`src/rtl/instr_mem_loader.sv`:
```
// instr_mem_loader: assembles serial bytes into 24-bit instruction words and writes them to instruction memory
//   CLK        : rising-edge clock
//   reset      : synchronous active-low reset
//   start      : begin a load (honoured in IDLE and DONE only)
//   byte_in    : serial instruction byte, MSB-first within each word
//   byte_valid : byte_in valid; accepted when byte_ready is also 1
//   byte_ready : loader can take a byte (LOAD state only)
//   wr_en      : one-cycle memory write strobe
//   wr_addr    : memory word address
//   wr_data    : assembled instruction word
//   cpu_reset  : holds the core in reset until the load is done
//   busy       : load in progress
//   done       : load completed (level)
//   full_err   : memory filled without seeing HALT_WORD
//   word_count : words written in the current or last load
module instr_mem_loader #(
    parameter logic [23:0] HALT_WORD = 24'h700007,
    parameter int          DEPTH     = 256
) (
    input  logic        CLK,
    input  logic        reset,
    input  logic        start,
    input  logic [7:0]  byte_in,
    input  logic        byte_valid,
    output logic        byte_ready,
    output logic        wr_en,
    output logic [7:0]  wr_addr,
    output logic [23:0] wr_data,
    output logic        cpu_reset,
    output logic        busy,
    output logic        done,
    output logic        full_err,
    output logic [8:0]  word_count
);
    typedef enum logic [1:0] {IDLE, LOAD, WRITE, DONE} state_t;
    localparam logic [7:0] LAST = 8'(DEPTH - 1);
    state_t      state;
    logic [1:0]  byte_idx;
    logic [15:0] acc;
    always_ff @(posedge CLK) begin
        if (!reset) begin
            state      <= IDLE;
            byte_idx   <= 2'd0;
            acc        <= 16'd0;
            byte_ready <= 1'b0;
            wr_en      <= 1'b0;
            wr_addr    <= 8'd0;
            wr_data    <= 24'd0;
            cpu_reset  <= 1'b1;
            busy       <= 1'b0;
            done       <= 1'b0;
            full_err   <= 1'b0;
            word_count <= 9'd0;
        end else begin
            wr_en <= 1'b0;
            case (state)
                IDLE, DONE: if (start) begin
                    state      <= LOAD;
                    wr_addr    <= 8'd0;
                    word_count <= 9'd0;
                    byte_idx   <= 2'd0;
                    full_err   <= 1'b0;
                    done       <= 1'b0;
                    byte_ready <= 1'b1;
                    busy       <= 1'b1;
                    cpu_reset  <= 1'b1;
                end
                LOAD: if (byte_valid) begin
                    acc      <= {acc[7:0], byte_in};
                    byte_idx <= byte_idx + 2'd1;
                    // third byte completes the word; the two earlier bytes sit in acc
                    if (byte_idx == 2'd2) begin
                        state      <= WRITE;
                        wr_data    <= {acc, byte_in};
                        wr_en      <= 1'b1;
                        byte_ready <= 1'b0;
                        byte_idx   <= 2'd0;
                    end
                end
                WRITE: begin
                    word_count <= word_count + 9'd1;
                    // HALT wins over a full memory when both happen on the same write
                    if (wr_data == HALT_WORD || wr_addr == LAST) begin
                        state     <= DONE;
                        done      <= 1'b1;
                        busy      <= 1'b0;
                        cpu_reset <= 1'b0;
                        full_err  <= (wr_data != HALT_WORD);
                    end else begin
                        state      <= LOAD;
                        wr_addr    <= wr_addr + 8'd1;
                        byte_ready <= 1'b1;
                    end
                end
                default: state <= IDLE;
            endcase
        end
    end
endmodule

```
`config.mk`:
```
export PLATFORM = asap7
export DESIGN_NAME = instr_mem_loader
export DESIGN_NICKNAME = d
export VERILOG_FILES = /design/src/rtl/instr_mem_loader.sv
export SDC_FILE = /design/constraint.sdc
export NUM_CORES = 1
export LEC_CHECK = 0
export ABC_AREA = 1
export BUFFER_PORTS_ARGS = -buffer_cell BUFx2_ASAP7_75t_R
export CAP_MARGIN = 5
export CORE_MARGIN = 1
export CORE_UTILIZATION = 54
export CORNER = TC
export DETAILED_ROUTE_END_ITERATION = 12
export GPL_ROUTABILITY_DRIVEN = 0
export PLACE_DENSITY = 0.78
export SYNTH_ARGS = -nofsm -noshare
export SYNTH_HDL_FRONTEND = slang
export SYNTH_SLANG_ARGS = --single-unit
```
`constraint.sdc`:
```
# times in ps, capacitances in fF
create_clock -name CLK -period 350 [get_ports CLK]
set_input_delay 35 -clock CLK [delete_from_list [all_inputs] [get_ports CLK]]
set_output_delay 35 -clock CLK [all_outputs]
set_load 1 [all_outputs]
```
==> impl.org, run 1 <==
** Status
- Status :: complete, no violations

** Power
- Of the total power, combinational logic draws 17.0%.
- In this run, the clock network consumes 36.8% of the power.
- Internal power consumption :: 401 µW
- Of the total power, the share spent switching nets is 26.6%.
- For this design the static power due to leakage is 0.0552 µW.
- The share of total power dissipated in sequential elements is 46.2%.
- Net switching component of the power :: 145 µW
- In this run the power density over the cells is 9710 nW/µm².
- VDD IR max :: 3.05 mV

** GRT
- Maximum number of pins on one net before global-route repair :: 34
- GRT Total Usage :: 8.33%
- The first global-routing pass estimated 1430 µm of wire.
- Remaining global-route overflow :: 0
- Via count of the first global-routing pass :: 3136

** Setup path
- The worst setup path is captured at a flip-flop.
- The setup check on the worst reg-to-reg path leaves a slack of 55 ps.
- Ordered list of cells on the worst path :: INVx3, NOR2x2, INVx4, AO21x1, INVx4, NAND2x1, AO21x1, AND3x2
- CP max FO :: 9
- Reg-to-Reg End :: word_count[5]$_SDFFE_PN0P_
- Delay of the slowest cell on the worst path :: 72 ps
- For the worst setup path, the data required time is 403 ps.
- STA classifies the critical path startpoint as a flip-flop.
- Path type of the worst setup path :: reg2reg
- Worst EP arrival :: 348 ps
- Worst Reg2Reg Path Length in Cells :: 8
- Cell at the slowest stage of the critical path :: DFFHQNx1_ASAP7_75t_R
- The startpoint identified for the worst register-to-register timing path is state[0]$_SDFFE_PN0P_.

** Floorplanning
- Die Area :: 130 µm²
- Die outline width :: 11.4 µm
- Die height :: 11.4 µm
- For this configuration, the core starts out at a cell density of 55.7%.
- In this run the standard cell core region covers 85.8 µm².
- In this run the core area contains 34 standard-cell rows.
- Top-level I/O count :: 59

** Synthesis
- Portion of the post-synthesis area used by sequential elements :: 40.9%
- The number of nets in the synthesized netlist is 391.
- In this run the mean area of a mapped cell was 0.126 µm².
- Summing every instance area after synthesis gives 47.8 µm².
- For this run, the number of Yosys warnings is 1.
- Synthesis inferred 67 register bits.
- Number of standard cells after synthesis :: 379
- Distinct cell type count of the synthesized netlist :: 33

** Cells and area
- Cells fill 65.5% of the core in the end.
- Most used cells in the layout excluding fill and tap cells :: BUFx2_ASAP7_75t_R (79), DFFHQNx1_ASAP7_75t_R (67), INVx1_ASAP7_75t_R (66)
- Leaving out fill and tap cells, the most frequent cell in the layout is BUFx2_ASAP7_75t_R.
- Counting the fill cells in the layout gives 451.
- Compared with the post-synthesis result, the final layout area differs by 17.6%.
- After routing the design area is 56.2 µm².
- Number of inserted diodes :: 0
- Nets@finish :: 461
- Cells with a size suffix above 1 make up 41.2% of the layout.

** Clock network
- Clock tree from TritonCTS :: built
- The H-tree generated during clock tree synthesis spans 3 levels.
- Max Buffers Root-to-Sink :: 2
- Clock latency on the worst-skew pair, taken at its later pin, is 65 ps.
- TritonCTS created 9 clock buffers.
- Once the clock tree was built, the setup fixing pass inserted 0 buffers.
- Clock transition at the registers of the reported paths :: 35 ps
- Clock net sink count :: 67
- The tree is rooted in a BUFx2_ASAP7_75t_R.

** Place
- Number of port buffers :: 58
- DP Worst Slack :: 55.3 ps
- Sum of net half-perimeters after detailed placement :: 646 µm
- Area of placed instances :: 53.2 µm²

** STA
- Final Hold Violating Endpoints :: 0
- Unrepaired setup endpoints after global routing :: false
- The max-slew violation count was 0.
- Finish-stage setup viols :: 0
- After layout, the worst setup slack is 54.8 ps.
- Aggregate negative setup slack :: 0 ps
- Min cycle time layout :: 295 ps
- Transition time of the tightest slew-check pin :: 159 ps
- Final Skew :: 6.44 ps
- For this run, the top clock speed supported by timing is 3.39 GHz.
- Share of the clock period used by the worst path :: 84.3%
- Across all hold checks on the routed design, the worst slack comes to 4.08 ps.
- Headroom to the max-slew limit came out at 50.4%.

** Hold path
- The tightest min-delay check is of the in2reg type.
- Hold Path Sink :: wr_data[6]$_SDFFE_PN0P_
- The worst hold path begins at byte_in[6].
- Number of cells on the worst hold path :: 3

** Routing
- DRC errors left :: 0
- Antenna-violating nets left :: 0
- The routed layout has 3318 vias.
- Dividing the detail-routed wire length by the instance count gives 1.66 µm.
- In this run, the number of DRC markers left after iteration 0 of detailed routing was 63.
- The first detailed-routing pass took 4 iterations.
- Sum of routed wire length over all layers :: 866 µm
- After detailed routing, the number of vias per cell comes to 6.36.

** Job
- Max-cap violations in this run came to 0.
Yosys cell counts (all sizes together):
library cell | instances | share of area [%]
AND2 | 8 | 1.6
AND3 | 14 | 2.9
AND4 | 1 | 0.21
AO21 | 24 | 4.4
AO22 | 8 | 2.2
AOI21 | 17 | 4.1
AOI211 | 2 | 0.73
AOI22 | 1 | 0.30
AOI221 | 1 | 0.43
BUF | 14 | 2.5
DFFHQN | 67 | 41
INV | 80 | 8.2
NAND2 | 34 | 6.8
NAND3 | 4 | 1.6
NOR2 | 27 | 6.2
NOR3 | 1 | 0.34
OA21 | 54 | 12
OA211 | 3 | 0.73
OAI21 | 13 | 3.2
OR3 | 5 | 0.91
OR4 | 1 | 0.21
kinds of logic after synthesis:
group	after synthesis	synth area share, %
AOI/OAI and AO/OA	123	27.6
buffers and inverters	94	10.8
DFF	67	40.9
and+or+nand+nor	95	20.7
through the flow:
step / total power, µW / instances
floorplan: 340 / 379
global placement: 352 / 495
detailed placement: 353 / 495
CTS: 547 / 519
global route: 559 / 522
finish: 546 / 522
sequential cells by signal, indices dropped and copies added (netlist names):
signal      cells
byte_ready      1
acc            16
cpu_reset       1
word_count      9
byte_idx        2
wr_data        24
wr_en           1
done            1
busy            1
wr_addr         8
state           2
full_err        1
worst max-delay path, delay by kind of cell (launching register included):
family / cells / cell delay [ps]
AO/OA/AOI/OAI: 2 / 76
flip-flops: 1 / 72
AND/OR/NAND/NOR: 3 / 70
buffers and inverters: 3 / 64
power groups by stage:
stage	clock [µW]	sequential [µW]	combinational [µW]
5_1_grt	209	253	97.5
3_5_place_dp	0	263	90.7
6_report	201	252	92.8
4_1_cts	202	252	92.5
2_1_floorplan	0	262	77.5
3_3_place_gp	0	262	89.7
per-layer routing:
layer	routed length (µm)	global-route usage (%)	vias up	part of all wire, %
M2	350	18.6	1754	40
M7	0	0	-	0
M3	409	15.8	164	47
M4	67	2.68	48	7.7
M6	0	0	0	0
M1	-	-	1352	-
M5	39	3.70	0	4.5
how the worst max path moves through the flow:
stage | startpoint | to | slack, ps | cells after the start
2_1_floorplan | state[0]$_SDFFE_PN0P_ | word_count[5]$_SDFFE_PN0P_ | 95 | 9
3_3_place_gp | state[0]$_SDFFE_PN0P_ | word_count[5]$_SDFFE_PN0P_ | 63 | 8
3_5_place_dp | state[0]$_SDFFE_PN0P_ | word_count[5]$_SDFFE_PN0P_ | 55 | 8
4_1_cts | state[0]$_SDFFE_PN0P_ | word_count[5]$_SDFFE_PN0P_ | 53 | 8
5_1_grt | state[0]$_SDFFE_PN0P_ | word_count[5]$_SDFFE_PN0P_ | 45 | 8
6_report | state[0]$_SDFFE_PN0P_ | word_count[5]$_SDFFE_PN0P_ | 55 | 8
cell type report:
cell class                 instances  area, µm²  area share [%]
clock buffer                      16       2.25            3.99
tap                               68       1.98            3.53
inverter                          80       3.94            7.00
timing repair buffer              73       5.38            9.57
multi-input combinational        218       23.1            41.1
sequential                        67       19.5            34.8
timing repair:
action / 4_1_cts / 5_1_grt
gates resized for setup: 0 / 0
hold endpoints to repair: 16 / 3
hold buffers: 8 / 3
(Power assumes the default switching activity.)
==> run 2: changes to the inputs <==
- CORE_UTILIZATION: 54 -> 52
- clock period: 350 -> 255 ps (I/O delays scaled with it)
==> run 2 against run 1 <==
Compared with the run above:
- maximum frequency is 19% higher
- flip-flop and latch count stayed put
- clock-buffer cell count is 2 lower
- non-clock buffer count is 41 higher
- sequential power is 37% higher
- design area is 5.5% higher
- global-route usage hardly changed
- critical path depth is 1 higher
==> impl.org, run 2 (synthesis gave the netlist of run 1 again) <==
** Setup path
- Launch point of the worst path :: wr_data[8]$_SDFFE_PN0P_
- STA classifies the critical path startpoint as a flip-flop.
- Path type of the worst setup path :: reg2reg
- CP max FO :: 6
- At the worst endpoint, the required time is 301 ps.
- The worst setup path is captured at a flip-flop.
- Startpoint of the most critical register-to-register path :: wr_data[8]$_SDFFE_PN0P_
- For the worst flop-to-flop path, the logic depth is 9.
- Worst EP arrival :: 295 ps
- Termination of the worst setup path :: wr_addr[3]$_SDFFE_PN0P_
- The endpoint identified for the worst register-to-register timing path is wr_addr[3]$_SDFFE_PN0P_.
- Register-to-Register Setup Slack :: 6 ps

** GRT
- Via count of the first global-routing pass :: 3300
- Global routing finished with a remaining overflow of 0.
- GRT Total Usage :: 8.34%
- First-pass GRT wire length :: 1480 µm
- Entering global routing, the biggest net connects 37 pins.

** Clock network
- Clock-pin slew was measured on the worst setup and hold paths at 32 ps.
- Buffers inserted during clock tree synthesis total 9.
- Clock Tree Root :: BUFx2_ASAP7_75t_R
- Clock tree synthesis found a total of 67 sinks.
- TritonCTS built the clock tree.
- The clock reaches the later pin of the worst-skew pair after 62 ps.
- CTS H-tree lvls :: 3
- Max Buffers Root-to-Sink :: 2

** Cells and area
- For this run, the share of the core covered by cells in the final layout is 65.6%.
- The layout has 477 filler cells.
- More flip-flops sit in one register than any other, and that register is wr_data.
- The register with the most flip-flops in the layout has 24 of them.
- Most used cells in the layout excluding fill and tap cells :: BUFx2_ASAP7_75t_R (84), DFFHQNx1_ASAP7_75t_R (67), INVx1_ASAP7_75t_R (66)
- Area taken by multi-input logic gates :: 23.1 µm²
- In the final layout, flip-flops and latches occupy 19.5 µm².
- Ratio of cells with drive above 1 in the final layout :: 46.0%
- Leaving out fill and tap cells, the most frequent cell in the layout is BUFx2_ASAP7_75t_R.
- Largest registers :: wr_data x24, acc x16, word_count x9
- Area overhead of the layout relative to synthesis :: 24.0%
- Nets@finish :: 502
- Number of inserted diodes :: 0

** Hold path
- Class of the tightest hold or removal check :: in2reg

** STA
- Share of the clock period used by the worst path :: 97.5%
- Unrepaired setup endpoints after global routing :: true
- The max-slew violation count was 0.
- Highest attainable clock frequency :: 4.02 GHz
- Final Skew :: 5.08 ps
- Setup total negative slack on the finished layout was measured at 0 ps.
- Finish-stage setup viols :: 0
- For the finished layout, the period the worst path requires is 249 ps.
- The count of endpoints failing hold in the final timing report came to 0.
- Relative slew slack :: 52.8%
- For the pin with the worst max-slew slack, the measured transition is 151 ps.
- Post-Route Hold Slack :: 10.2 ps

** Routing
- WL M2 :: 361 µm
- Vias per cell :: 6.17
- Once detail routing completed, the nets flagged for antenna violations numbered 0.
- The final route contains 3473 vias.
- First-pass iteration count of the detailed router :: 4
- Dividing the detail-routed wire length by the instance count gives 1.59 µm.
- Wire segments on M3 add up to 427 µm in the final route.
- The detailed router finished its first iteration with 53 violations.
- After detailed routing, the number of remaining DRC violations is 0.
- Detailed routing placed a total of 61 µm of wire on M4.
- Sum of routed wire length over all layers :: 894 µm

** Power
- Fraction of power consumed by combinational cells :: 21.2%
- Power per cell area :: 12000 nW/µm²
- Of the total power, the clock network draws 30.1%.
- VDD sags by at most 3.16 mV.
- Of the total power, the share spent switching nets is 27.7%.
- Net switching component of the power :: 197 µW
- Registers are responsible for 48.7% of the overall power.
- LEAKAGE :: 0.0611 µW
- Internal power consumption :: 513 µW

** Status
- Status :: complete, no violations

** Place
- Summed over all nets, the half-perimeter wirelength after detailed placement is 670 µm.
- Number of port buffers :: 58

** Floorplanning
- Number of rows in the core area :: 35
- Die outline width :: 11.6 µm
- After floorplanning, the core was sized to cover 90.3 µm².
- Top-level I/O count :: 59
- From bottom edge to top edge, the die measures 11.6 µm.
- Die Area :: 134 µm²
- Initial Util :: 52.9%

** Job
- Across the run, the number of max-cap violations was 0.
[run 2: area by class of cell]
| class | instances | area share [%] |
|---|---|---|
| sequential | 67 | 33.0 |
| clock buffer | 14 | 2.71 |
| inverter | 80 | 6.67 |
| tap | 70 | 3.44 |
| multi-input combinational | 218 | 39.0 |
| timing repair buffer | 114 | 15.2 |
[run 2: stage by stage]
| step | setup slack, ps | std cells | power [µW] | area, µm² |
|---|---|---|---|---|
| finish | 6.31 | 563 | 709 | 59.3 |
| global route | -4.23 | 563 | 728 | 59.3 |
| CTS | 0.378 | 551 | 703 | 58.1 |
| detailed placement | 3.05 | 520 | 498 | 55.3 |
| global placement | 8.51 | 520 | 496 | 55.3 |
| floorplan | 0.257 | 379 | 466 | 47.8 |
[run 2: timing repair]
action,CTS,global route
setup buffers,1,12
hold buffers,16,0
resized for setup,0,3
endpoints found under the hold margin,16,0
setup endpoints to repair,2,21
pin swaps,2,10
[run 2: worst min path at each step]
stage | start | endpoint | slack, ps | cells after the start
floorplan | byte_in[0] | wr_data[0]$_SDFFE_PN0P_ | 33 | 1
global placement | byte_in[2] | wr_data[2]$_SDFFE_PN0P_ | 51 | 2
detailed placement | byte_in[2] | wr_data[2]$_SDFFE_PN0P_ | 51 | 2
CTS | reset | word_count[8]$_SDFFE_PN0P_ | 7 | 4
global route | reset | word_count[8]$_SDFFE_PN0P_ | 7 | 4
finish | reset | word_count[8]$_SDFFE_PN0P_ | 10 | 4
[run 2: worst max-delay path: stages (launching register included)]
cell                  delay [ps]
DFFHQNx1_ASAP7_75t_R          65
NAND2x1_ASAP7_75t_R           24
NOR2x2_ASAP7_75t_R            17
INVx2_ASAP7_75t_R             10
NOR3x1_ASAP7_75t_R            17
AOI21x1_ASAP7_75t_R           29
NAND2x2_ASAP7_75t_R           22
NAND2x2_ASAP7_75t_R           21
NAND2x1_ASAP7_75t_R           13
AOI21x1_ASAP7_75t_R           12
[run 2: power by group through the flow]
stage	sequential [µW]	clock [µW]	combinational [µW]
3_5_place_dp	359	0	139
5_1_grt	346	224	158
4_1_cts	346	214	144
2_1_floorplan	360	0	106
6_report	345	213	151
3_3_place_gp	359	0	137
[run 2: metal layers]
metal / part of all wire [%] / global-route usage [%]
M5: 4.8 / 3.82
M7: 0 / 0
M3: 48 / 16.0
M4: 6.8 / 1.90
M6: 0 / 0
M2: 40 / 19.2
==> run 3: changes to the inputs <==
- CORE_UTILIZATION: 52 -> 54
- CTS_BUF_LIST: not set -> BUFx8_ASAP7_75t_R
- TNS_END_PERCENT: not set -> 5
- clock period: 255 -> 230 ps (I/O delays scaled with it)
==> run 3 against run 2 <==
Compared with the run above:
- the run now ends with setup timing unresolved
- cell count rose by 4.8%
- sequential share of layout area fell by 1.8 points
- sequential power up 12%
- combinational power up 26%
- wire length is 4.0% higher
- total power increased by 21%
- setup slack worse by 16 ps
- critical path depth shrank 1
- worst hold slack worse by 6.1 ps
- clock skew fell by 1.8 ps
==> impl.org, run 3 (synthesis gave the netlist of run 1 again) <==
** Status
- The flow ran to the end, but the final reports show violations.
- The final reports fail on setup timing.

** STA
- On the final layout, the worst clock skew is 3.29 ps.
- After layout, the worst setup slack is -9.28 ps.
- Final Hold Violating Endpoints :: 0
- Timing would allow up to 4.18 GHz.
- The max-slew violation count was 0.
- Unrepaired setup endpoints after global routing :: true
- Setup violations remaining at the end of the flow were counted as 14.
- The worst path uses 104% of the clock period.
- Headroom to the max-slew limit came out at 69.0%.
- Min cycle time layout :: 239 ps
- Transition time of the tightest slew-check pin :: 99.3 ps

** Setup path
- The worst setup path is of the reg2reg kind.
- Worst EP arrival :: 275 ps
- CP max FO :: 8
- Data on the critical path is required at its endpoint by 266 ps.
- Sort of element at the end of the critical path :: flip-flop
- The worst setup path is launched from a flip-flop.

** Power
- Internal power consumption :: 614 µW
- The clock network burns 32.7% of the power.
- Fraction of power consumed by combinational cells :: 22.1%
- Sequential Power Share :: 45.1%
- VDD IR max :: 4.72 mV
- Power per cell area :: 13700 nW/µm²
- PnR Total Power :: 858 µW
- LEAKAGE :: 0.0689 µW
- Net switching component of the power :: 244 µW
- Of the total power, the share spent switching nets is 28.5%.

** Routing
- The routed layout has 3640 vias.
- Detail-routed net length per standard cell :: 1.58 µm
- Vias per cell :: 6.17
- In this run the remaining antenna-violating nets after routing total 0.
- For this run, design rule violations remaining after detail routing come to 0.
- Initial drt markers :: 85
- For this run, the detailed router's first-pass iteration total came to 4.
- Wires add up to 930 µm.

** Cells and area
- The register with the most flip-flops in the layout has 24 of them.
- The finished layout holds 590 standard cells, fillers aside.
- Ratio of cells with drive above 1 in the final layout :: 50.0%
- Largest register by flop count :: wr_data
- Fillers :: 444
- Number of inserted diodes :: 0
- The largest registers in the layout are wr_data x24, acc x16, word_count x9.
- In the final design database the tool counted 529 nets.
- Cells fill 73.2% of the core in the end.
- Final Instance Area :: 62.8 µm²
- Area overhead of the layout relative to synthesis :: 31.4%
- In the layout the commonest cells are DFFHQNx1_ASAP7_75t_R (67), BUFx3_ASAP7_75t_R (67), BUFx2_ASAP7_75t_R (66).

** Job
- The tool flagged a number of max-cap violations equal to 0.

** Floorplanning
- CORE AREA :: 85.8 µm²
- During I/O placement, the number of pins put on the boundary was 59.
- Initial Util :: 55.7%
- Die outline width :: 11.4 µm
- Number of rows in the core area :: 34
- Die height :: 11.4 µm
- The floorplan step defined a die boundary enclosing 130 µm².

** GRT
- Maximum number of pins on one net before global-route repair :: 35
- After global routing the overflow that remains totals 0.
- Via count of the first global-routing pass :: 3581
- First-pass GRT wire length :: 1600 µm
- GRT Total Usage :: 9.19%

** Place
- Area of placed instances :: 58.6 µm²
- Sum of net half-perimeters after detailed placement :: 703 µm
- Number of port buffers :: 58
- DP Worst Slack :: -19.3 ps
- Total instance count after detailed placement :: 553

** Clock network
- Clock tree synthesis found a total of 67 sinks.
- Clock transition at the registers of the reported paths :: 15 ps
- No sink is reached through more buffers than the 2 on the longest clock path.
- The tree is rooted in a BUFx8_ASAP7_75t_R.
- TritonCTS built the clock tree.
- The H-tree generated during clock tree synthesis spans 3 levels.
- For the worst-skew pair, the clock arrives at the later sink with an insertion delay of 53 ps.
- Counting the buffers created by CTS gives 9.

** Hold path
- In this run the worst hold path is classified as in2reg.
-- run 3: worst max-delay path, cell delays in order (launching register included) --
cell and delay, ps:
DFFHQNx1_ASAP7_75t_R 62, NOR2x2_ASAP7_75t_R 17, AND3x4_ASAP7_75t_R 30, INVx4_ASAP7_75t_R 9, NOR2x2_ASAP7_75t_R 12, INVx3_ASAP7_75t_R 12, AOI21x1_ASAP7_75t_R 45, OAI21x1_ASAP7_75t_R 19
AOI21x1_ASAP7_75t_R 16
-- run 3: repair_timing --
| action | CTS | global route |
|---|---|---|
| endpoints found under the setup margin | 46 | 36 |
| pin swaps | 14 | 10 |
| cloned | 0 | 0 |
| hold buffers | 8 | 0 |
| setup buffers | 13 | 0 |
| gates resized for setup | 2 | 6 |
| hold endpoints to repair | 16 | 0 |
-- run 3: worst paths after layout --
path              cells after the start                      end               startpoint  slack [ps]
setup reg to reg                      8  byte_ready$_SDFFE_PN0P_  wr_addr[0]$_SDFFE_PN0P_          -9
hold reg to reg                       1   cpu_reset$_SDFFE_PN1P_   cpu_reset$_SDFFE_PN1P_          51
hold / removal                        2        busy$_SDFFE_PN0P_                    reset           4
setup / recovery                      8  byte_ready$_SDFFE_PN0P_  wr_addr[0]$_SDFFE_PN0P_          -9
-- run 3: area by class of cell --
type                       instances  area (µm²)  share of cell area [%]
multi-input combinational        218        23.3                    37.1
inverter                          80        4.01                    6.38
sequential                        67        19.5                    31.1
clock inverter                     7       0.525                   0.836
tap                               68        1.98                    3.16
clock buffer                       9        1.57                    2.51
timing repair buffer             141        11.8                    18.9
-- run 3: power groups by stage --
stage	logic [µW]	clock network [µW]	registers, µW
4_1_cts	187	281	387
6_report	190	281	387
5_1_grt	199	292	388
3_3_place_gp	172	0	398
3_5_place_dp	174	0	399
2_1_floorplan	119	0	399
-- run 3: metal layers --
layer,GRT usage (%),wire length [µm],up-vias
M1,-,-,1488
M2,20.1,362,1918
M3,18.5,451,185
M4,2.49,77,49
M5,3.73,39,0
M6,0,0,0
M7,0,0,-
-- run 3: metrics by stage --
stage                     hold slack [ps]  setup TNS (ps)
after floorplan                      30.1            -498
after global placement               48.6            -212
after detailed placement             48.9            -447
after CTS                            3.15           -56.3
after global routing                 4.09            -237
final                                4.12           -71.7
